<file path="src/rtl/pulse_fifo_arb.sv">
// Per-channel timestamped pulse FIFOs merged by a round-robin arbiter into one registered output stream.
// Define PULSE_FIFO_DROP_CNT_EN to enable the saturating rejected-write counter on drop_count.
module pulse_fifo_arb #(
    parameter int unsigned CHANNELS = 4,
    parameter int unsigned CH_BITS  = 2,
    parameter int unsigned DEPTH    = 16,
    parameter int unsigned PTR_BITS = 4,
    parameter int unsigned TS_BITS  = 32,
    parameter int unsigned LEN_BITS = 16
) (
    input  logic                         clk,
    input  logic                         reset,
    input  logic [CHANNELS-1:0]          in_valid,
    input  logic [CHANNELS*TS_BITS-1:0]  in_ts,
    input  logic [CHANNELS*LEN_BITS-1:0] in_length,
    output logic [CHANNELS-1:0]          in_ready,
    output logic                         out_valid,
    output logic [TS_BITS-1:0]           out_ts,
    output logic [LEN_BITS-1:0]          out_length,
    output logic [CH_BITS-1:0]           out_channel,
    input  logic                         out_ready,
    output logic [15:0]                  drop_count
);
    localparam int unsigned CNT_BITS = PTR_BITS + 1;

    logic [TS_BITS-1:0]  ts_mem  [CHANNELS][DEPTH];
    logic [LEN_BITS-1:0] len_mem [CHANNELS][DEPTH];
    logic [PTR_BITS-1:0] wr_ptr  [CHANNELS];
    logic [PTR_BITS-1:0] rd_ptr  [CHANNELS];
    logic [CNT_BITS-1:0] count   [CHANNELS];
    logic [CH_BITS-1:0]  last_grant;

    logic [CHANNELS-1:0] push;
    logic [CHANNELS-1:0] pop;
    logic [CHANNELS-1:0] non_empty;
    logic                loadable;
    logic                grant_found;
    logic [CH_BITS-1:0]  grant_ch;
    logic [CH_BITS-1:0]  cand;
    logic [TS_BITS-1:0]  head_ts;
    logic [LEN_BITS-1:0] head_len;

    // Full channels refuse input even while being read; nothing is accepted during reset.
    always_comb begin
        for (int c = 0; c < CHANNELS; c++) begin
            in_ready[c]  = (count[c] != CNT_BITS'(DEPTH)) && !reset;
            push[c]      = in_valid[c] && in_ready[c];
            non_empty[c] = (count[c] != '0);
        end
    end

    // Round-robin search starting just after the last granted channel.
    always_comb begin
        loadable    = !out_valid || out_ready;
        grant_found = 1'b0;
        grant_ch    = '0;
        cand        = '0;
        for (int i = 1; i <= CHANNELS; i++) begin
            cand = CH_BITS'((32'(last_grant) + 32'(i)) % CHANNELS);
            if (!grant_found && non_empty[cand]) begin
                grant_found = 1'b1;
                grant_ch    = cand;
            end
        end
        for (int c = 0; c < CHANNELS; c++) begin
            pop[c] = loadable && grant_found && (grant_ch == CH_BITS'(c));
        end
        head_ts  = ts_mem[grant_ch][rd_ptr[grant_ch]];
        head_len = len_mem[grant_ch][rd_ptr[grant_ch]];
    end

    // Storage arrays carry no reset; validity is tracked by count.
    always_ff @(posedge clk) begin
        for (int c = 0; c < CHANNELS; c++) begin
            if (push[c]) begin
                ts_mem[c][wr_ptr[c]]  <= in_ts[c*TS_BITS +: TS_BITS];
                len_mem[c][wr_ptr[c]] <= in_length[c*LEN_BITS +: LEN_BITS];
            end
        end
    end

    always_ff @(posedge clk) begin
        if (reset) begin
            for (int c = 0; c < CHANNELS; c++) begin
                wr_ptr[c] <= '0;
                rd_ptr[c] <= '0;
                count[c]  <= '0;
            end
            last_grant  <= CH_BITS'(CHANNELS - 1);
            out_valid   <= 1'b0;
            out_ts      <= '0;
            out_length  <= '0;
            out_channel <= '0;
        end else begin
            for (int c = 0; c < CHANNELS; c++) begin
                if (push[c]) begin
                    wr_ptr[c] <= wr_ptr[c] + PTR_BITS'(1);
                end
                if (pop[c]) begin
                    rd_ptr[c] <= rd_ptr[c] + PTR_BITS'(1);
                end
                if (push[c] && !pop[c]) begin
                    count[c] <= count[c] + CNT_BITS'(1);
                end else if (!push[c] && pop[c]) begin
                    count[c] <= count[c] - CNT_BITS'(1);
                end
            end
            if (loadable) begin
                out_valid <= grant_found;
                if (grant_found) begin
                    out_ts      <= head_ts;
                    out_length  <= head_len;
                    out_channel <= grant_ch;
                    last_grant  <= grant_ch;
                end
            end
        end
    end

`ifdef PULSE_FIFO_DROP_CNT_EN
    logic [CH_BITS:0] drops;
    logic [16:0]      drop_sum;

    // One count per refused channel per cycle, saturating.
    always_comb begin
        drops = '0;
        for (int c = 0; c < CHANNELS; c++) begin
            drops = drops + (CH_BITS+1)'(in_valid[c] && !in_ready[c]);
        end
        drop_sum = 17'(drop_count) + 17'(drops);
    end

    always_ff @(posedge clk) begin
        if (reset) begin
            drop_count <= '0;
        end else begin
            drop_count <= drop_sum[16] ? 16'hFFFF : drop_sum[15:0];
        end
    end
`else
    assign drop_count = '0;
`endif

endmodule

</file>
<file path="config.mk">
export PLATFORM = asap7
export DESIGN_NAME = pulse_fifo_arb
export DESIGN_NICKNAME = d
export VERILOG_FILES = /design/src/rtl/pulse_fifo_arb.sv
export SDC_FILE = /design/constraint.sdc
export NUM_CORES = 2
export LEC_CHECK = 0
export BUFFER_PORTS_ARGS = -buffer_cell BUFx3_ASAP7_75t_R
export CORE_ASPECT_RATIO = 1.1
export CORE_MARGIN = 1
export CORE_UTILIZATION = 45
export CORNER = BC
export DETAILED_ROUTE_END_ITERATION = 8
export PLACE_DENSITY_LB_ADDON = 0.15
export SLEW_MARGIN = 20
export SYNTH_ARGS = -nofsm -noshare
export SYNTH_HDL_FRONTEND = slang
export SYNTH_SLANG_ARGS = --single-unit
</file>
<file path="constraint.sdc">
# times in ps, capacitances in fF
create_clock -name clk -period 945 [get_ports clk]
set_input_delay 189 -clock clk [delete_from_list [all_inputs] [get_ports clk]]
set_output_delay 189 -clock clk [all_outputs]
set_load 1 [all_outputs]
</file>
# After elaboration in Yosys (flattened, before gate mapping)

Memory sizes are Yosys's and may differ from the RTL's.
Cells that the tools add are included.

$add $sub $neg: 20
Multipliers: 0
Div/mod/pow operators: 0
Magnitude comparators: 13
Equal/unequal tests: 7
Shifts and indexed selects: 0
Multiplexer cells: 116
Bitwise gates (word level): 21
Reductions and logical operators: 48

Operator list:

| kind                                                       | count |
|---|---|
| two-way mux 512 bit                                        | 4 |
| two-way mux 256 bit                                        | 4 |
| demux 32 bit (select 4 bit)                                | 4 |
| demux 16 bit (select 4 bit)                                | 4 |
| two-way mux 32 bit                                         | 6 |
| binary-select mux 32 bit (select 4 bit)                    | 1 |
| two-way mux 16 bit                                         | 6 |
| binary-select mux 16 bit (select 4 bit)                    | 1 |
| two-way mux 1 bit                                          | 62 |
| two-way mux 5 bit                                          | 8 |
| adder 4 x 1 -> 4 bit, second input constant                | 8 |
| two-way mux 4 bit                                          | 8 |
| logical AND 1 bit                                          | 28 |
| >= comparator 5 bit, second input constant                 | 5 |
| NOT 4 -> 5 bit                                             | 5 |
| adder 5 x 1 -> 5 bit, second input constant                | 4 |
| less-than comparator 5 x 1 -> 1 bit, second input constant | 4 |
| != test 5 bit, second input constant                       | 4 |
| nonzero test 5 bit                                         | 4 |
| subtractor 5 x 1 -> 5 bit, second input constant           | 4 |
| bitwise OR 1 bit                                           | 16 |
| logical NOT 1 bit                                          | 13 |
| less-than comparator 2 x 3 -> 1 bit, second input constant | 4 |
| binary-select mux 1 bit (select 2 bit)                     | 4 |
| 8 further kinds                                            | 14 |

Register bits after elaboration: 53
Latch bits: 0
RAM bits: 3,124
Bits in read-only memories: 0
Bits of input ports: 199
Output and inout port bits: 71
Word-level logic and storage cells: 235
Memories: 5

Memory list:

| memory  | depth | bits a word | rd ports | clocked after Yosys merged registers in | wr ports | RTL line | text |
|---|---|---|---|---|---|---|---|
| ts_mem  | 4     | 512         | 1        | 0                                       | 4        | 26       | `logic [TS_BITS-1:0] ts_mem [CHANNELS][DEPTH];` |
| len_mem | 4     | 256         | 1        | 0                                       | 4        | 27       | `logic [LEN_BITS-1:0] len_mem [CHANNELS][DEPTH];` |
| count   | 4     | 5           | 4        | 0                                       | 4        | 30       | `logic [CNT_BITS-1:0] count [CHANNELS];` |
| rd_ptr  | 4     | 4           | 5        | 0                                       | 4        | 29       | `logic [PTR_BITS-1:0] rd_ptr [CHANNELS];` |
| wr_ptr  | 4     | 4           | 4        | 0                                       | 4        | 28       | `logic [PTR_BITS-1:0] wr_ptr [CHANNELS];` |

# Depth between registers and ports, before layout

An unclocked memory read counts as a cell.

Word-level depth: 23
Depth in mapped cells: 19
Depth with buffers taken out: 14

# Worst setup path after synthesis

OpenSTA, ideal clock, no wires.

Kind: input -> register
Start: input out_ready
End: memory count[0][8] (netlist name)
Data arrival time: 435.9 ps
Required time: 929.7 ps
Slack: 493.8 ps
Stages: 13
Buffers on the path: 1
Path through: NOR2x1 NOR2x1 NAND2x1 OR2x2 BUFx2 NOR2x1 FAx1 INVx1 FAx1 INVx1 OR3x1 OA211x2 NOR2x1

RTL lines:

| what               | RTL line | text |
|---|---|---|
| start: declaration | 21       | `input logic out_ready,` |
| end: declaration   | 30       |  |

==> metrics.md <==
| Metric | Value |
|---|---|
| Outcome | `finished clean` |
| Setup-failing EPs final | `0` |
| Clk_skew | `approximately 11 ps` |
| Via Count | `approximately 150k` |
| Num CTS Buffers | `between 150 and 200` |
| Slew margin rel. | `between 10% and 20%` |
| Fin. max-slew vios | `0` |
| Vias in the first global route | `around 120k` |
| M3 WL | `32,600 µm` |
| # IOs | `270` |
| CTS tree | `done` |
| Worst Path Max Fanout | `49` |
| Final hold viol count | `0` |
| Syn_area_per_cell | `0.125 µm²` |
| Die height | `between 70 and 80 µm` |
| Root buffer cell | `BUFx16f` |
| Primary FF master, synth | `DFFHQNx1` |
| Gr usage total | `between 10% and 20%` |
| Crit path kind | `reg -> reg` |
| Max layer used | `M7` |
| Initial Util | `45.2%` |
| Total power | `between 20 and 30 mW` |
| Start of the worst register-to-register path | `count[0][15]` |
| Cell Area, Synth | `between 2000 and 2500 µm²` |
| Rows | `266` |
| WL per Instance | `about 4.0 µm` |
| Vias/cell | `a little over 9` |
| Core area | `4700 µm²` |
| TritonRoute pass-1 iters | `5` |
| YS warnings | `1` |
| HPWL after DPL | `~40,000 µm` |
| Worst Path Arrival | `783 ps` |
| Area contributors post-synth | `DFFHQNx1, AO21x1, NOR2x1` |
| RR Endpoint | `out_ts[16]` |
| Asr flop ratio synth | `0%` |
| Power Density | `13,500 nW/µm²` |
| Worst-Margin Slew | `288 ps` |
| # nets final | `~16,000` |
| Cts hold-fix bufs | `0` |
| Routed Wire Length | `roughly 69,000 µm` |
| Flop-to-flop setup slack | `~260 ps` |
| Global-route wire length before repair | `about 92,000 µm` |
| Max-capacitance violation count | `0` |
| Synth top area share | `43.6%` |
| Wl on M2 | `about 26,000 µm` |
| Static Leak | `1420 nW` |
| Synth Register Bits | `between 3,000 and 4,000` |
| Port bufs | `between 200 and 300` |
| Setup crit start kind | `flop` |
| GPL Wtd Cong | `around 0.58` |
| Mapped Cells | `17,000` |
| Fmax | `approximately 1500 MHz` |
| Worst Reg-to-Reg Cells | `11` |
| Hold Crit Start | `wr_ptr[0][0]` |
| Iteration-0 DRC count of the detailed router | `a little under 4,000` |
| Layout area overhead | `3.02%` |
| Final setup TNS | `0 ps` |
| ANT cells | `0` |
| HP Class | `reg -> reg` |
| Die X-Extent | `around 68 µm` |
| Unrepaired setup endpoints after global routing | `false` |
| Clock Tree Buf Depth | `4` |
| Grt ovf | `0` |
| Synth cell types | `38` |
| Postcts setup bufs | `0` |
| M4 WL | `roughly 7400 µm` |
| Yosys top cell by area | `DFFHQNx1` |
| Worst setup EP type | `flop` |
| Multi-input logic area | `1030 µm²` |
| Routed Antenna Nets | `0` |
| Data required time at the worst endpoint | `1038 ps` |
| Clock period minus worst slack | `about 690 ps` |
| H-Tree Depth | `4` |
| Peak supply drop | `10,700 µV` |
| Drc violations | `0` |
| Die ar. | `about 5000 µm²` |
| Clock sinks | `about 3,200` |
| Most common cell in the netlist | `AO21x1` |
| Sequential fraction of the synthesis area | `around 44%` |
| Period Utilization, post-route | `between 70 and 80%` |
| Share of cells above drive strength 1 | `about a fifth` |
| # fillers | `between 20,000 and 25,000` |
| Hold depth | `1` |
| CTS clk-pin slew, worst paths | `between 10 and 15 ps` |
| Register cell area after layout | `between 900 and 1000 µm²` |
| Hold Path End | `wr_ptr[0][0]` |
| Post_cts resized | `0` |
| Largest net degree at the start of global routing | `123` |
| Clock Latency Late Sink | `105 ps` |
| Commonest cells in the netlist | `AO21x1, DFFHQNx1, NOR2x1` |
layer usage:
metal,vias up,global-route usage [%]
M3,10100,32.2
M5,14,3.50
M1,54700,-
M2,88300,36.9
M4,901,3.75
M6,4,0.207
M7,-,0.221
where the power goes:
| part | internal [mW] | switching (mW) | total (mW) |
|---|---|---|---|
| registers | 6.65 | 0.671 | 7.32 |
| clock network | 2.99 | 1.92 | 4.90 |
| logic | 8.75 | 8.63 | 17.4 |
| total | 18.4 | 11.2 | 29.6 |
final cells by class:
type                    count  share of cell area, %
tie cells                  16                 0.0320
multi-input cells       10900                   47.2
well taps                 800                   1.07
clock buffers             280                   4.33
clock inverters            25                  0.127
inverters                1255                   2.51
repair buffers            508                   2.45
flip-flops and latches   3177                   42.3
how the worst max path moves through the flow:
stage	start	end	slack [ps]
2_1_floorplan	out_ready	count[0][8]	494
3_3_place_gp	count[0][15]	out_ts[16]	300
3_5_place_dp	count[0][15]	out_ts[18]	304
4_1_cts	count[0][15]	out_ts[16]	299
5_1_grt	count[0][15]	out_ts[16]	269
6_report	count[0][15]	out_ts[16]	256
layout by cell type, fill, tap and decap left out, drive strengths merged, types with 2 or more instances in the layout:
master / n
NOR2: 3042
OR2: 393
AOI21: 9
OAI21: 405
AOI22: 2
AND5: 9
BUF: 788
TIELO: 16
XNOR2: 3
CKINVDC: 2
OA21: 102
FA: 6
NAND2: 1228
DFFHQN: 3177
INV: 1278
OR4: 438
OA211: 1590
AO21: 3442
AND4: 6
AND3: 69
XOR2: 5
AND2: 73
AO221: 4
AO22: 2
OR5: 51
OR3: 34
NOR3: 7
critical path, cell delays in order (launching register included):
cell and delay, ps:
DFFHQNx1 58, AND5x2 38, OR2x2 20, AO221x2 73, BUFx3 59, AND2x2 30, NOR3x2 37, OA211x2 70
BUFx3 51, OA211x2 63, OR5x1 39, OA211x2 31
logic make-up (layout without fill, tap and decap cells):
group,Yosys count,count (layout),share of synthesized area (%)
xor+xnor,8,8,0.0604
fa+ha+maj,6,6,0.0576
flops,3177,3177,43.6
buf+inv,2853,2068,8.11
other cells,1,16,0.00206
simple gates,5351,5351,22.5
compound gates,5559,5559,25.7
sequential cells by signal (all words and copies together) (netlist names):
| register | count |
|---|---|
| out_channel | 2 |
| out_valid | 1 |
| last_grant | 2 |
| out_ts | 32 |
| ts_mem | 2048 |
| wr_ptr | 16 |
| len_mem | 1024 |
| count | 20 |
| out_length | 16 |
| rd_ptr | 16 |
per-stage QoR:
| stage | util, % | instance area [µm²] | cells | worst slack [ps] | hold slack [ps] |
|---|---|---|---|---|---|
| 2_1_floorplan | - | 2130 | 17000 | 494 | 40.6 |
| 3_3_place_gp | 44.3 | 2080 | 16700 | 300 | 41.8 |
| 3_5_place_dp | 44.3 | 2090 | 16700 | 304 | 42.5 |
| 4_1_cts | 46.4 | 2180 | 17000 | 299 | 42.8 |
| 5_1_grt | 46.6 | 2190 | 17000 | 269 | 45.1 |
| 6_report | 46.6 | 2190 | 17000 | 256 | 42.9 |
No activity file was read; power rests on OpenSTA's default activity.
